[src/rtl/clk_div_pkg.sv]
// Shared types, limits and divisor arithmetic for the multi-channel clock divider.
package clk_div_pkg;

  localparam int DIV_W_DEF   = 16;
  localparam int CLK_DIV_MIN = 2;

  typedef enum logic {
    CH_IDLE,
    CH_RUN
  } ch_state_t;

  // Divisors below the minimum would give a zero-length low or high phase.
  function automatic logic [31:0] clamp_div(input logic [31:0] d);
    return (d < 32'(CLK_DIV_MIN)) ? 32'(CLK_DIV_MIN) : d;
  endfunction

  // High phase length: ceil(D/2), so odd divisors spend the extra cycle high.
  function automatic logic [31:0] high_len(input logic [31:0] d);
    return d - (d >> 1);
  endfunction

endpackage

[src/rtl/clk_div_ch.sv]
// One divider channel: period counter, divisor register, div/tick outputs.
// CLK_DIV_GLITCHFREE_EN defers divisor writes to the next period boundary via a shadow register.
module clk_div_ch
  import clk_div_pkg::*;
#(
  parameter int DIV_W   = DIV_W_DEF,
  parameter int DIV_RST = 50
) (
  input  logic             clk,
  input  logic             rst,
  input  logic             en,
  input  logic             wr,
  input  logic [DIV_W-1:0] wr_div,
`ifdef CLK_DIV_GLITCHFREE_EN
  output logic             pending,
`endif
  output logic             div,
  output logic             tick
);

  ch_state_t        state_reg, state_next;
  logic [DIV_W-1:0] cnt_reg, cnt_next;
  logic [DIV_W-1:0] d_reg, d_next;
  logic             div_reg, div_next;
  logic             tick_reg, tick_next;
  logic             wrap;

`ifdef CLK_DIV_GLITCHFREE_EN
  logic [DIV_W-1:0] shadow_reg, shadow_next;
  logic             pend_reg, pend_next;
`else
  logic [DIV_W-1:0] ld_div_reg;
  logic             ld_reg;
`endif

  always_comb begin
    state_next = state_reg;
    cnt_next   = cnt_reg;
    d_next     = d_reg;
    wrap       = (state_reg == CH_RUN) && (cnt_reg == d_reg - DIV_W'(1));
`ifdef CLK_DIV_GLITCHFREE_EN
    shadow_next = shadow_reg;
    pend_next   = pend_reg;
    if (!en) begin
      state_next = CH_IDLE;
      cnt_next   = '0;
      if (pend_reg) begin
        d_next    = shadow_reg;
        pend_next = 1'b0;
      end
      if (wr) begin
        shadow_next = wr_div;
        pend_next   = 1'b1;
      end
    end else if (state_reg == CH_IDLE || wrap) begin
      // Period boundary: a write landing here is applied without waiting.
      state_next = CH_RUN;
      cnt_next   = '0;
      if (wr) begin
        d_next    = wr_div;
        pend_next = 1'b0;
      end else if (pend_reg) begin
        d_next    = shadow_reg;
        pend_next = 1'b0;
      end
    end else begin
      cnt_next = cnt_reg + DIV_W'(1);
      if (wr) begin
        shadow_next = wr_div;
        pend_next   = 1'b1;
      end
    end
`else
    if (ld_reg) begin
      // Immediate restart: one low cycle, then a fresh period.
      d_next     = ld_div_reg;
      cnt_next   = '0;
      state_next = CH_IDLE;
    end else if (!en) begin
      cnt_next   = '0;
      state_next = CH_IDLE;
    end else if (state_reg == CH_IDLE || wrap) begin
      cnt_next   = '0;
      state_next = CH_RUN;
    end else begin
      cnt_next = cnt_reg + DIV_W'(1);
    end
`endif
    div_next  = (state_next == CH_RUN) && (32'(cnt_next) < high_len(32'(d_next)));
    tick_next = (state_next == CH_RUN) && (cnt_next == d_next - DIV_W'(1));
  end

  always_ff @(posedge clk or posedge rst) begin
    if (rst) begin
      state_reg <= CH_IDLE;
      cnt_reg   <= '0;
      d_reg     <= DIV_W'(DIV_RST);
      div_reg   <= 1'b0;
      tick_reg  <= 1'b0;
    end else begin
      state_reg <= state_next;
      cnt_reg   <= cnt_next;
      d_reg     <= d_next;
      div_reg   <= div_next;
      tick_reg  <= tick_next;
    end
  end

`ifdef CLK_DIV_GLITCHFREE_EN
  always_ff @(posedge clk or posedge rst) begin
    if (rst) begin
      shadow_reg <= '0;
      pend_reg   <= 1'b0;
    end else begin
      shadow_reg <= shadow_next;
      pend_reg   <= pend_next;
    end
  end

  assign pending = pend_reg;
`else
  always_ff @(posedge clk or posedge rst) begin
    if (rst) begin
      ld_reg     <= 1'b0;
      ld_div_reg <= '0;
    end else begin
      ld_reg     <= wr;
      ld_div_reg <= wr_div;
    end
  end
`endif

  assign div  = div_reg;
  assign tick = tick_reg;

endmodule

[src/rtl/clk_div_multi.sv]
// Multi-channel divider top: write handshake, channel decode and CH_NUM divider channels.
// CLK_DIV_GLITCHFREE_EN makes cfg_ready reflect the selected channel's pending shadow write.
module clk_div_multi
  import clk_div_pkg::*;
#(
  parameter int CH_NUM  = 4,
  parameter int DIV_W   = DIV_W_DEF,
  parameter int DIV_RST = 50
) (
  input  logic                                        clk,
  input  logic                                        rst,
  input  logic [CH_NUM-1:0]                           en,
  input  logic                                        cfg_valid,
  output logic                                        cfg_ready,
  input  logic [((CH_NUM > 1) ? $clog2(CH_NUM) : 1)-1:0] cfg_ch,
  input  logic [DIV_W-1:0]                            cfg_div,
  output logic [CH_NUM-1:0]                           div,
  output logic [CH_NUM-1:0]                           tick
);

  localparam int CH_W = (CH_NUM > 1) ? $clog2(CH_NUM) : 1;

  logic              ready_reg;
  logic              accept;
  logic [DIV_W-1:0]  wr_div;
  logic [CH_NUM-1:0] wr_ch;

  always_ff @(posedge clk or posedge rst) begin
    if (rst) ready_reg <= 1'b0;
    else     ready_reg <= 1'b1;
  end

`ifdef CLK_DIV_GLITCHFREE_EN
  logic [CH_NUM-1:0] pending;
  logic              pend_sel;

  // Out-of-range channels never block, so writes to them are simply dropped.
  always_comb begin
    pend_sel = 1'b0;
    for (int i = 0; i < CH_NUM; i++) begin
      if (cfg_ch == CH_W'(i)) pend_sel = pending[i];
    end
  end

  assign cfg_ready = ready_reg && !pend_sel;
`else
  assign cfg_ready = ready_reg;
`endif

  assign accept = cfg_valid && cfg_ready;
  assign wr_div = DIV_W'(clamp_div(32'(cfg_div)));

  for (genvar gi = 0; gi < CH_NUM; gi++) begin : g_ch
    assign wr_ch[gi] = accept && (cfg_ch == CH_W'(gi));

    clk_div_ch #(
      .DIV_W  (DIV_W),
      .DIV_RST(DIV_RST)
    ) u_ch (
      .clk    (clk),
      .rst    (rst),
      .en     (en[gi]),
      .wr     (wr_ch[gi]),
      .wr_div (wr_div),
`ifdef CLK_DIV_GLITCHFREE_EN
      .pending(pending[gi]),
`endif
      .div    (div[gi]),
      .tick   (tick[gi])
    );
  end

endmodule

[config.mk]
export PLATFORM = asap7
export DESIGN_NAME = clk_div_multi
export DESIGN_NICKNAME = d
export VERILOG_FILES = /design/src/rtl/clk_div_pkg.sv /design/src/rtl/clk_div_ch.sv /design/src/rtl/clk_div_multi.sv
export SDC_FILE = /design/constraint.sdc
export NUM_CORES = 1
export LEC_CHECK = 0
export BUFFER_PORTS_ARGS = -buffer_cell BUFx4_ASAP7_75t_R
export CAP_MARGIN = 5
export CORE_ASPECT_RATIO = 0.7
export CORE_MARGIN = 3
export CORE_UTILIZATION = 25
export CORNER = TC
export DETAILED_ROUTE_END_ITERATION = 7
export GPL_ROUTABILITY_DRIVEN = 0
export MAX_ROUTING_LAYER = M5
export REMOVE_ABC_BUFFERS = 1
export SLEW_MARGIN = 20
export SYNTH_ARGS = -nofsm -noshare
export SYNTH_HDL_FRONTEND = slang
export SYNTH_SLANG_ARGS = --single-unit
[constraint.sdc]
# times in ps, capacitances in fF
create_clock -name clk -period 770 [get_ports clk]
set_clock_uncertainty 20 [all_clocks]
set_input_delay 38.5 -clock clk [delete_from_list [all_inputs] [get_ports clk]]
set_output_delay 38.5 -clock clk [all_outputs]
set_load 5 [all_outputs]
# Word level (Yosys, flattened, before mapping)
# Cells that the tools add are included.
# classes
bitwise_logic	4
eq_ne	11
muxes	29
add_sub_neg	16
n_lt_le_gt_ge	5
reduce_logical	22
# op_table
operator	n
2-to-1 mux 16 bit	17
== test 16 bit	8
< comparator 16 x 32 -> 1 bit	4
subtractor 16 x 1 -> 16 bit, second input constant	8
subtractor 16 x 15 -> 17 bit	4
adder 16 x 1 -> 16 bit, second input constant	4
logical AND 1 bit	17
< comparator 16 x 2 -> 1 bit, second input constant	1
2-to-1 mux 1 bit	12
== test 2 bit, second input constant	2
logical OR 1 bit	4
inverter 1 bit	4
== test 2 x 1 -> 1 bit, second input constant	1
logical NOT 2 bit	1
# word_totals
reg_bits	161
inputBits	25
out_inout_bits	9
wordCells	113

# Longest topological paths before layout
# Gate-level depths: netlist of the first run.
# depth
depth_word	9
mapped_depth	17
ltp_nobuf	14

# Hierarchy
# Synthesis of the first run repeated with hierarchy kept, for this count alone.
# unflattened
hier_cells	1819
area_unflattened_um2	249.347
# by_module_without_submodules
mod	area_each_um2	cells_per_inst	n_inst	seq_area_each_um2
clk_div_ch	61.892	450	4	19.712
clk_div_multi	1.779	19	1	0.379

# Worst setup path after synthesis of the first run
# No wires, ideal clock.
# synth_timing
kind	register to register
startpoint	register g_ch[3].u_ch.ld_reg
endpoint	register g_ch[3].u_ch.div_reg
setup_time_ps	8.5
t_required_ps	741.5
slack_ps	126.4
period_less_slack_ps	643.6
n_path_buf	3
stages_incl_launch_ff	18
arrival_time_ps	615.1
path_cell_list	DFFASRHQNx1 -> BUFx3 -> BUFx3 -> AND2x2 -> AO21x1 -> INVx1 -> NOR2x1 -> FAx1 -> AND5x1 -> AO21x1 -> AO32x1 -> BUFx3 -> XNOR2x2 -> OR5x1 -> AO31x2 -> AO31x2 -> OR4x1 -> OA211x2
# synth_via
elab_chain_cells	4
word_cells_on_any_way	6
classes_between	1 x add/sub; 1 x order compare; 3 x mux; 1 x reduce/logical
# synth_lines
element	line_no	text
from (decl)	clk_div_ch.sv:33	logic ld_reg;
from (signal assigned)	clk_div_ch.sv:127	ld_reg <= wr;
2-to-1 mux 16 bit	clk_div_ch.sv:74	if (ld_reg) begin
net g_ch[3].u_ch.d_next[0]	clk_div_ch.sv:23	logic [DIV_W-1:0] d_reg, d_next;
subtractor 16 x 15 -> 17 bit	clk_div_pkg.sv:19	return d - (d >> 1);
< comparator 16 x 32 -> 1 bit	clk_div_ch.sv:89	div_next = (state_next == CH_RUN) && (32'(cnt_next) < high_len(32'(d_next)));
logical AND 1 bit	clk_div_ch.sv:89	
net g_ch[3].u_ch.div_next	clk_div_ch.sv:24	logic div_reg, div_next;
to (signal assigned)	clk_div_ch.sv:104	div_reg <= div_next;
to (decl)	clk_div_ch.sv:24	
# The timed path passes the listed nets, and every way through them passes these cells.

# Final worst setup path of the first run
# layout_timing
startpoint	register g_ch[3].u_ch.d_reg[0]
endpoint	register g_ch[3].u_ch.div_reg
# layout_via
word_cells_on_any_way	14
classes_between	2 x add/sub; 1 x order compare; 1 x eq/ne; 7 x mux; 3 x reduce/logical
# layout_rtl
element	line_no	text
from (decl)	clk_div_ch.sv:23	
from (signal assigned)	clk_div_ch.sv:97	d_reg <= DIV_W'(DIV_RST);
from (signal assigned)	clk_div_ch.sv:103	d_reg <= d_next;
2-to-1 mux 16 bit	clk_div_ch.sv:74	
net g_ch[3].u_ch.d_next[0]	clk_div_ch.sv:23	
subtractor 16 x 15 -> 17 bit	clk_div_pkg.sv:19	
< comparator 16 x 32 -> 1 bit	clk_div_ch.sv:89	
logical AND 1 bit	clk_div_ch.sv:89	
net g_ch[3].u_ch.div_next	clk_div_ch.sv:24	
# The timed path passes the listed nets, and every way through them passes these cells.

==> results by group, run 1 <==
Outcome
  – Outcome: complete, no violations

Floorplan
  – Die height: 31.6 um
  – Boundary Pins: 34
  – Die X-Extent: 42.6 um
  – Die area: 0.00135 mm2
  – Initial Util: 25.3%
  – Rows: 94
  – CORE AREA: 928 um2

Power and ir drop
  – Switching part of the total: 39.8%
  – Worst vdd ir: 2.28 mV
  – Comb power frac: 50.0%
  – Pleak: 187 nW
  – Flop pwr share: 23.1%
  – P per Cell Area: 4280 mW/mm2
  – Clock share of power: 26.9%
  – Int Pwr: 659 uW
  – Net switching power: 437 uW

Setup path
  – Max FO, Critical Path: 7
  – CP Class: reg2reg
  – Worst endpoint required time: 822 ps
  – Crit path capture type: flop
  – Register-to-register setup slack: 104 ps
  – CP arrival: 719 ps
  – Startpoint Class: flop
  – Worst reg2reg path depth: 14

Clock network
  – Clk root buf: BUFx8
  – Insertion delay to the later sink of the worst-skew pair: 85 ps
  – CTS HTree Levels: 4
  – Clock slew at reported path FFs: 15 ps
  – Clk buf depth: 2
  – CTS Sinks: 161
  – CTS tree: done
  – Total setup buffers inserted after CTS: 0
  – Num CTS Buffers: 17

Detailed routing
  – First-pass iteration count of the detailed router: 4
  – Drt drc: 0
  – Initial DRC Count: 516
  – Routed WL: 5870 um
  – Wire length per cell: 2.62 um
  – Routed vias: 17.8k
  – DR vias/cell: 7.93
  – Final ANT Viol Nets: 0

Synthesis
  – Mapped Cells: 1822
  – Commonest cells in the netlist: 214 x XNOR2x2, 173 x INVx1, 161 x DFFASRHQNx1, 121 x AND2x2, 117 x AND3x1
  – Cell taking the most area after synthesis: DFFASRHQNx1
  – Post-synthesis sequential area ratio: 26.0%
  – Ys Warns: 1
  – Distinct cells, synth: 50
  – Syn Std Cell Area: 235 um2
  – Main area contributors after synthesis: DFFASRHQNx1 26%, XNOR2x2 15%, AND2x2 4.5%, AND3x1 4.4%, AO21x1 4.1%
  – Yosys top cell area share: 26.0%
  – Synth Register Bits: 161
  – Synth async-reset ratio: 100%
  – Primary FF master, synth: DFFASRHQNx1
  – Most frequent cell after synthesis: XNOR2x2
  – Syn_area_per_cell: 0.129 um2

Timing
  – Fin worst setup slack: 104 ps
  – Final Critical Period: 666 ps
  – Final Max Slew Viols: 0
  – Setup-failing EPs final: 0
  – Fin crit share: 86.6%
  – Fmax: 1.50 GHz
  – Final hold vios: 0
  – Worst-case hold slack: 3.08 ps
  – Unrepaired setup endpoints after global routing: no
  – Final TNS setup: 0 ps
  – Least-Margin Pin Slew: 241 ps
  – Relative slew slack: 24.6%

Global route
  – Global-route wire length before repair: 8660 um
  – Total GRT Usage: 6.55%
  – GRT overflow: 0
  – Largest net degree at the start of global routing: 85
  – Vias in the first global route: 15.4k

Hold path
  – Hold path depth: 4
  – Hold/Removal Path Class: in2reg

Cells and area
  – Final design utilization: 27.6%
  – Synth-to-Final Area Change: 9.10%
  – Final #Nets: 2021
  – Share of cells above drive strength 1: 35.2%
  – Number of diodes: 0

Run
  – Max Cap Viol: 0

Place
  – DP Wirelength: 4620 um
  – Setup Slack @ Placement: 114 ps
  – PortBufs: 33
[worst paths after layout]
path | startpoint | end
worst max-delay path | g_ch[3].u_ch.d_reg[0] | g_ch[3].u_ch.div
worst min-delay path | cfg_div[2] | g_ch[1].u_ch.ld_div_reg[2]
worst max register to register | g_ch[3].u_ch.d_reg[0] | g_ch[3].u_ch.div
worst min register to register | cfg_ready | g_ch[3].u_ch.ld_reg
max in group asynchronous | rst | g_ch[2].u_ch.d_reg[4]
min in group asynchronous | rst | g_ch[3].u_ch.cnt_reg[3]
[area by class of cell]
class / instances / area (um2)
Timing Repair Buffer: 122 / 10.7
Tap cell: 236 / 6.88
Sequential cell: 161 / 61.0
Fill cell: 4029 / 672
Tie cell: 162 / 7.09
Clock buffer: 20 / 5.92
Multi-Input combinational cell: 1353 / 155
Clock inverter: 11 / 1.18
Inverter: 178 / 7.90
[per-layer routing]
metal	wire length [um]	vias up	global-route usage [%]
M1	-	6513	-
M2	2590	10000	13.4
M3	2580	1163	9.00
M4	615	80	1.46
M5	90	0	0.679
M6	0	0	-
M7	0	-	-
[per-stage QoR]
step	instance area, um2	power [mW]	cells
after floorplan	231	0.722	1854
after global placement	242	0.784	2129
after detailed placement	242	0.789	2129
after CTS	255	1.09	2239
after global routing	256	1.13	2243
final	256	1.10	2243
[placed cells by master, fill, tap and decap left out, types with 42 or more instances in the layout]
cell type and instances:
XOR2x2 55, AND4x1 79, NOR2x1 65, DFFASRHQNx1 161, AND2x2 121, TIEHIx1 162
NAND2x1 90, AO21x1 110, OA21x2 42, AND3x1 117, OR4x1 47, XNOR2x2 214
INVx1 172, OR3x1 70, BUFx2 81
[worst max-delay path, stage by stage (launching register included)]
cell,delay (ps)
DFFASRHQNx1,81
AND2x2,33
AO21x1,30
INVx1,31
NOR2x1,22
FAx1,67
AND5x1,66
AO21x1,28
AO32x1,51
XNOR2x2,55
OR5x1,52
AO31x2,25
AO31x2,21
OR4x1,36
OA211x2,36
[power groups by stage]
stage / Combinational [mW] / Sequential, mW / Clock, mW
finish: 0.548 / 0.253 / 0.295
global route: 0.568 / 0.255 / 0.307
detailed placement: 0.532 / 0.256 / 0
floorplan: 0.475 / 0.247 / 0
global placement: 0.528 / 0.256 / 0
CTS: 0.541 / 0.252 / 0.298
[kinds of logic (layout without fill, tap and decap cells)]
| kind of cell | after synthesis | count (layout) | synth area share (%) |
|---|---|---|---|
| DFF | 161 | 161 | 26.0 |
| xor gates and xnor gates | 273 | 273 | 18.7 |
| buffers and inverters | 307 | 331 | 7.76 |
| AOI/OAI and AO/OA | 334 | 334 | 16.7 |
| other | 1 | 162 | 0.0186 |
| and+or+nand+nor | 725 | 725 | 29.6 |
| adders and majority gates | 21 | 21 | 1.20 |
[timing repair]
item | 4_1_cts | 5_1_grt
gates resized for setup | 0 | 0
endpoints found under the setup margin | 0 | 0
hold buffers | 79 | 2
endpoints found under the hold margin | 99 | 4
Note: power is estimated with default switching activity, not from simulation.
==> inputs of run 2 (changes only) <==
- clock period: 770 -> 540 ps (I/O delays scaled with it)
==> results by group, run 2 (synthesis results as in run 1) <==
Clock network
  – Clock slew at reported path FFs: 14 ps (about the same)
  – CTS tree: done
  – Clk buf depth: 2 (unchanged)
  – Clk root buf: BUFx8
  – Num CTS Buffers: 17 (unchanged)
  – CTS Sinks: 161 (unchanged)
  – CTS HTree Levels: 4 (unchanged)
  – Insertion delay to the later sink of the worst-skew pair: 84 ps (about the same)

Global route
  – Vias in the first global route: 16.5k (+7.4%)
  – Total GRT Usage: 7.02% (+0.47 points)
  – GRT overflow: 0 (unchanged)
  – Largest net degree at the start of global routing: 51 (-40%)
  – Global-route wire length before repair: 9220 um (+6.5%)

Cells and area
  – Number of diodes: 0 (unchanged)
  – Synth-to-Final Area Change: 18.4%
  – Seq. cell area: 61.0 um2 (unchanged)
  – Final design utilization: 30.0% (+2.4 points)
  – Share of cells above drive strength 1: 43.0% (+7.8 points)
  – Area of the multi-input gates: 156 um2 (+0.23%)
  – Most frequent cells in the layout: 214 x XNOR2x2, 214 x BUFx3, 169 x INVx1
  – Final #Nets: 2268 (+12%)
  – Fillers: 4129 (+2.5%)

Setup path
  – Worst path slowest cell: DFFASRHQNx1
  – Worst reg2reg path depth: 17 (+3)
  – CP Class: reg2reg
  – Register-to-register setup slack: -5 ps (-108 ps)
  – Startpoint Class: flop
  – Buf/Inv on CP: 4 (+3)
  – Largest stage delay, worst path: 59 ps (-22 ps)
  – Worst endpoint required time: 594 ps (-228 ps)
  – CP arrival: 599 ps (-120 ps)
  – Cell count along the critical path: 17 (+3)
  – Crit path capture type: flop
  – Cell Chain, Critical Path: BUFx3 > AND2x2 > AO21x1 > INVx1 > NOR2x1 > FAx1 > BUFx3 > OR5x1 > AO21x1 > AO32x1 > BUFx6f > OR5x1 > AND3x1 > AO21x1 > AO31x2 > OR4x1 > OA211x2
  – Crit path top cell by count: AO21x1
  – Max FO, Critical Path: 6 (-1)
  – Delay-heaviest family, CP: simple AND/OR/NAND/NOR gates

Floorplan
  – Boundary Pins: 34 (unchanged)
  – Die area: 0.00135 mm2 (unchanged)
  – Die X-Extent: 42.6 um (unchanged)
  – Rows: 94 (unchanged)
  – CORE AREA: 928 um2 (unchanged)
  – Die height: 31.6 um (unchanged)
  – Initial Util: 25.3% (unchanged)

Power and ir drop
  – Flop pwr share: 20.3% (-2.8 points)
  – Clock share of power: 25.2% (-1.7 points)
  – Net switching power: 636 uW (+46%)
  – Switching part of the total: 38.4% (-1.5 points)
  – Int Pwr: 1.02 mW (+55%)
  – P per Cell Area: 5960 mW/mm2 (+39%)
  – Pleak: 224 nW (+19%)
  – Worst vdd ir: 3.56 mV (+56%)
  – Comb power frac: 54.5% (+4.5 points)

Hold path
  – Hold/Removal Path Class: in2reg
  – Hold path depth: 5 (+1)

Timing
  – Fin crit share: 101% (+14 points)
  – Least-Margin Pin Slew: 182 ps (-59.6 ps)
  – Final Critical Period: 545 ps (-122 ps)
  – Final Max Slew Viols: 0 (unchanged)
  – Worst-case hold slack: 5.59 ps (+2.51 ps)
  – Fmax: 1.84 GHz (+22%)
  – Unrepaired setup endpoints after global routing: yes
  – Final hold vios: 0 (unchanged)
  – Fin worst setup slack: -4.90 ps (-108 ps)
  – Relative slew slack: 43.3% (+19 points)
  – Setup-failing EPs final: 3 (+3)

Detailed routing
  – Routed WL: 6200 um (+5.6%)
  – First-pass iteration count of the detailed router: 4 (unchanged)
  – Wire length per cell: 2.49 um (-4.8%)
  – M3 WL post-DR: 2730 um (+5.9%)
  – Routed M2 length: 2710 um (+4.8%)
  – Final ANT Viol Nets: 0 (unchanged)
  – DR vias/cell: 7.56 (-4.7%)
  – M4 wire len: 670 um (+8.9%)
  – Drt drc: 0 (unchanged)
  – Initial DRC Count: 431 (-16%)
  – Routed vias: 18.8k (+5.8%)

Outcome
  – Outcome: complete, but fails checks
  – Failing checks: setup timing

Run
  – Max Cap Viol: 0 (unchanged)

Place
  – PortBufs: 33 (unchanged)
  – DP Wirelength: 5040 um (+9.0%)
run 2: changes by cell type in the layout (fill, tap and decap cells not counted), moves of 3 or more:
cell / before / now
INVx6: 5 / 2
INVx5: 5 / 0
BUFx6f: 0 / 15
INVx1: 172 / 169
INVx4: 2 / 6
BUFx8: 1 / 4
AND4x1: 79 / 71
AND4x2: 1 / 9
INVx2: 5 / 8
BUFx3: 5 / 214
BUFx2: 81 / 106
run 2: layer usage:
| metal | up-vias | share of wire (%) | GRT usage, % |
|---|---|---|---|
| M7 | - | 0 | - |
| M3 | 1150 | 44 | 9.64 |
| M6 | 0 | 0 | - |
| M5 | 0 | 1.4 | 0.854 |
| M1 | 7006 | - | - |
| M2 | 10600 | 44 | 14.3 |
| M4 | 73 | 11 | 1.55 |
run 2: path summary, 6_finish.rpt:
| kind | from | endpoint |
|---|---|---|
| hold / removal | en[1] | g_ch[1].u_ch.state_reg |
| min in group asynchronous | rst | g_ch[0].u_ch.d_reg[7] |
| max in group asynchronous | rst | g_ch[2].u_ch.cnt_reg[6] |
| hold reg to reg | cfg_ready | g_ch[0].u_ch.ld_reg |
| setup reg to reg | g_ch[3].u_ch.ld_reg | g_ch[3].u_ch.div |
| setup / recovery | g_ch[3].u_ch.ld_reg | g_ch[3].u_ch.div |
run 2: repair_timing:
action | in CTS | in global routing
setup buffers | 7 | 4
hold buffers | 105 | 0
endpoints found under the setup margin | 4 | 7
hold endpoints to repair | 80 | 0
cloned | 1 | 1
gates resized for setup | 5 | 14
pin swaps | 8 | 6
run 2: worst register-to-register path, stage delays in order (launching register included):
cell	delay [ps]
DFFASRHQNx1	59
BUFx3	26
AND2x2	21
AO21x1	19
INVx1	14
NOR2x1	15
FAx1	23
BUFx3	25
OR5x1	37
AO21x1	27
AO32x1	41
BUFx6f	25
OR5x1	47
AND3x1	19
AO21x1	25
AO31x2	22
OR4x1	35
OA211x2	36
run 2: power groups by stage:
| stage | clock (mW) | sequential (mW) | combinational (mW) |
|---|---|---|---|
| 3_3_place_gp | 0 | 0.342 | 0.867 |
| 4_1_cts | 0.423 | 0.337 | 0.893 |
| 5_1_grt | 0.436 | 0.339 | 0.937 |
| 2_1_floorplan | 0 | 0.353 | 0.677 |
| 3_5_place_dp | 0 | 0.343 | 0.873 |
| 6_report | 0.418 | 0.337 | 0.903 |
run 2: per-stage QoR:
step	TNS, ps	instances	setup slack, ps	area [um2]	power, mW
6_report	-8.48	2490	-4.90	278	1.66
3_3_place_gp	-37.9	2341	-12.2	261	1.21
5_1_grt	-40.2	2490	-15.2	278	1.71
3_5_place_dp	-57.4	2341	-19.6	261	1.22
2_1_floorplan	-2246	1854	-177	231	1.03
4_1_cts	0	2485	0.254	277	1.65
run 2: final cells by class:
| type | instances | share of cell area [%] |
|---|---|---|
| clock buffer | 22 | 2.24 |
| clock inverter | 9 | 0.383 |
| tap | 236 | 2.47 |
| multi-input combinational | 1354 | 56.0 |
| timing repair buffer | 368 | 11.5 |
| inverter | 178 | 2.86 |
| tie | 162 | 2.55 |
| sequential | 161 | 21.9 |
==> inputs of run 3 (changes only) <==
- CORE_MARGIN: 3 -> not set
- CORE_UTILIZATION: 25 -> 45
- PLACE_DENSITY: not set -> 0.65
==> results by group, run 3 (synthesis results as in run 1) <==
Outcome
  – Outcome: complete, but fails checks
  – Failing checks: setup timing

Clock network
  – CTS HTree Levels: 4 (unchanged)
  – Clk root buf: BUFx8
  – Num CTS Buffers: 17 (unchanged)
  – CTS tree: done
  – Insertion delay to the later sink of the worst-skew pair: 82 ps (-2 ps)
  – Clock slew at reported path FFs: 14 ps (about the same)
  – CTS Sinks: 161 (unchanged)
  – Clk buf depth: 2 (unchanged)

Detailed routing
  – Routed vias: 18.8k (-0.25%)
  – Routed WL: 5890 um (-5.1%)
  – DR vias/cell: 7.75 (+2.5%)
  – Final ANT Viol Nets: 0 (unchanged)
  – Wire length per cell: 2.43 um (-2.5%)
  – First-pass iteration count of the detailed router: 4 (unchanged)
  – Initial DRC Count: 467 (+8.4%)
  – Drt drc: 0 (unchanged)

Setup path
  – Startpoint Class: flop
  – Crit path capture type: flop
  – Worst endpoint required time: 580 ps (-15 ps)
  – CP Class: reg2reg
  – Max FO, Critical Path: 8 (+2)
  – CP arrival: 590 ps (-9 ps)

Cells and area
  – Synth-to-Final Area Change: 17.5%
  – Final #Nets: 2260 (-0.35%)
  – Share of cells above drive strength 1: 42.6% (-0.40 points)
  – Final design utilization: 53.5% (+24 points)
  – Post-Layout Cell Count: 2423 (-2.7%)
  – Number of diodes: 0 (unchanged)
  – Most frequent cells in the layout: 229 x BUFx3, 214 x XNOR2x2, 169 x INVx1
  – Commonest non-fill, non-tap cell in the layout: BUFx3

Power and ir drop
  – Tot Pwr: 1.65 mW (-0.25%)
  – Worst vdd ir: 2.80 mV (-21%)
  – Pleak: 223 nW (-0.33%)
  – P per Cell Area: 5990 mW/mm2 (+0.59%)

Timing
  – Final Max Slew Viols: 0 (unchanged)
  – Worst-case hold slack: 3.80 ps (-1.79 ps)
  – Relative slew slack: 43.9% (+0.66 points)
  – Final Critical Period: 550 ps (+5.06 ps)
  – Final hold vios: 0 (unchanged)
  – Fin worst setup slack: -9.95 ps (-5.06 ps)
  – Least-Margin Pin Slew: 179 ps (-2.11 ps)
  – Unrepaired setup endpoints after global routing: yes
  – Fin crit share: 102% (+0.94 points)
  – Setup-failing EPs final: 3 (unchanged)
  – Final TNS setup: -25.0 ps (-16.6 ps)
  – Fmax: 1.82 GHz (-0.92%)

Hold path
  – Hold/Removal Path Class: in2reg

Floorplan
  – Rows: 70 (-26%)
  – Die area: 619 um2 (-54%)
  – CORE AREA: 515 um2 (-44%)
  – Die height: 21.1 um (-33%)
  – Initial Util: 45.6% (+20 points)
  – Boundary Pins: 34 (unchanged)
  – Die X-Extent: 29.3 um (-31%)

Place
  – Placed cell count: 2289 (-2.2%)
  – DP Wirelength: 4720 um (-6.2%)
  – PortBufs: 33 (unchanged)

Global route
  – Global-route wire length before repair: 8920 um (-3.3%)
  – Largest net degree at the start of global routing: 53 (+3.9%)
  – GRT overflow: 0 (unchanged)
  – Total GRT Usage: 14.6% (+7.6 points)
  – Vias in the first global route: 16.3k (-1.5%)

Run
  – Max Cap Viol: 0 (unchanged)
==> run 3: metrics by stage <==
| step | area, um2 | setup slack [ps] |
|---|---|---|
| 2_1_floorplan | 231 | -177 |
| 3_3_place_gp | 260 | -11.1 |
| 3_5_place_dp | 260 | -13.2 |
| 4_1_cts | 275 | -5.05 |
| 5_1_grt | 276 | -17.3 |
| 6_report | 276 | -9.95 |
==> run 3: timing repair <==
| action | in CTS | in global routing |
|---|---|---|
| cloned | 0 | 0 |
| pin swaps | 8 | 27 |
| resized for setup | 8 | 8 |
| setup buffers | 4 | 11 |
| endpoints found under the hold margin | 80 | 0 |
| endpoints found under the setup margin | 4 | 7 |
| hold buffers | 87 | 0 |
==> run 3: per-layer routing <==
metal	wire, um	global-route usage (%)	vias to the layer above	part of all wire, %
M3	2540	19.6	1316	43
M6	0	-	0	0
M7	0	-	-	0
M1	-	-	6993	-
M5	63	1.34	0	1.1
M2	2520	31.1	10400	43
M4	763	3.37	73	13
==> run 3: worst paths after layout <==
| check | slack, ps | endpoint | cells after the start | start |
|---|---|---|---|---|
| worst max register to register | -10 | g_ch[1].u_ch.tick | 12 | g_ch[1].u_ch.d_reg[1] |
| worst min-delay path | 4 | g_ch[3].u_ch.state_reg | 5 | en[3] |
| min in group asynchronous | 12 | g_ch[3].u_ch.d_reg[2] | 5 | rst |
| worst min register to register | 60 | g_ch[1].u_ch.d_reg[15] | 2 | g_ch[1].u_ch.d_reg[15] |
| worst max-delay path | -10 | g_ch[1].u_ch.tick | 12 | g_ch[1].u_ch.d_reg[1] |
| max in group asynchronous | 356 | g_ch[2].u_ch.state_reg | 6 | rst |
==> run 3: worst max-delay path, cell delays in order, from the launching register on <==
cell         delay (ps)
DFFASRHQNx1          64
BUFx6f               26
XOR2x2               26
OR4x1                37
AO33x2               41
OR5x1                47
OR5x1                66
AND2x4               37
OA211x2              47
AOI22x1              16
OA211x2              28
AND5x1               37
AND4x2               34
==> run 3: report_power, final <==
group / internal (mW) / switching, mW / total (mW) / leakage [nW]
logic: 0.467 / 0.433 / 0.900 / 186
registers: 0.302 / 0.0352 / 0.337 / 26.6
clock network: 0.243 / 0.173 / 0.416 / 10.7
==> run 3: cell type report <==
class	count	area, um2
tap	176	5.13
timing repair buffer	361	31.4
sequential	161	61.0
clock buffer	20	5.89
fill	2649	240
clock inverter	12	1.60
inverter	178	7.95
tie	162	7.09
multi-input combinational	1353	156
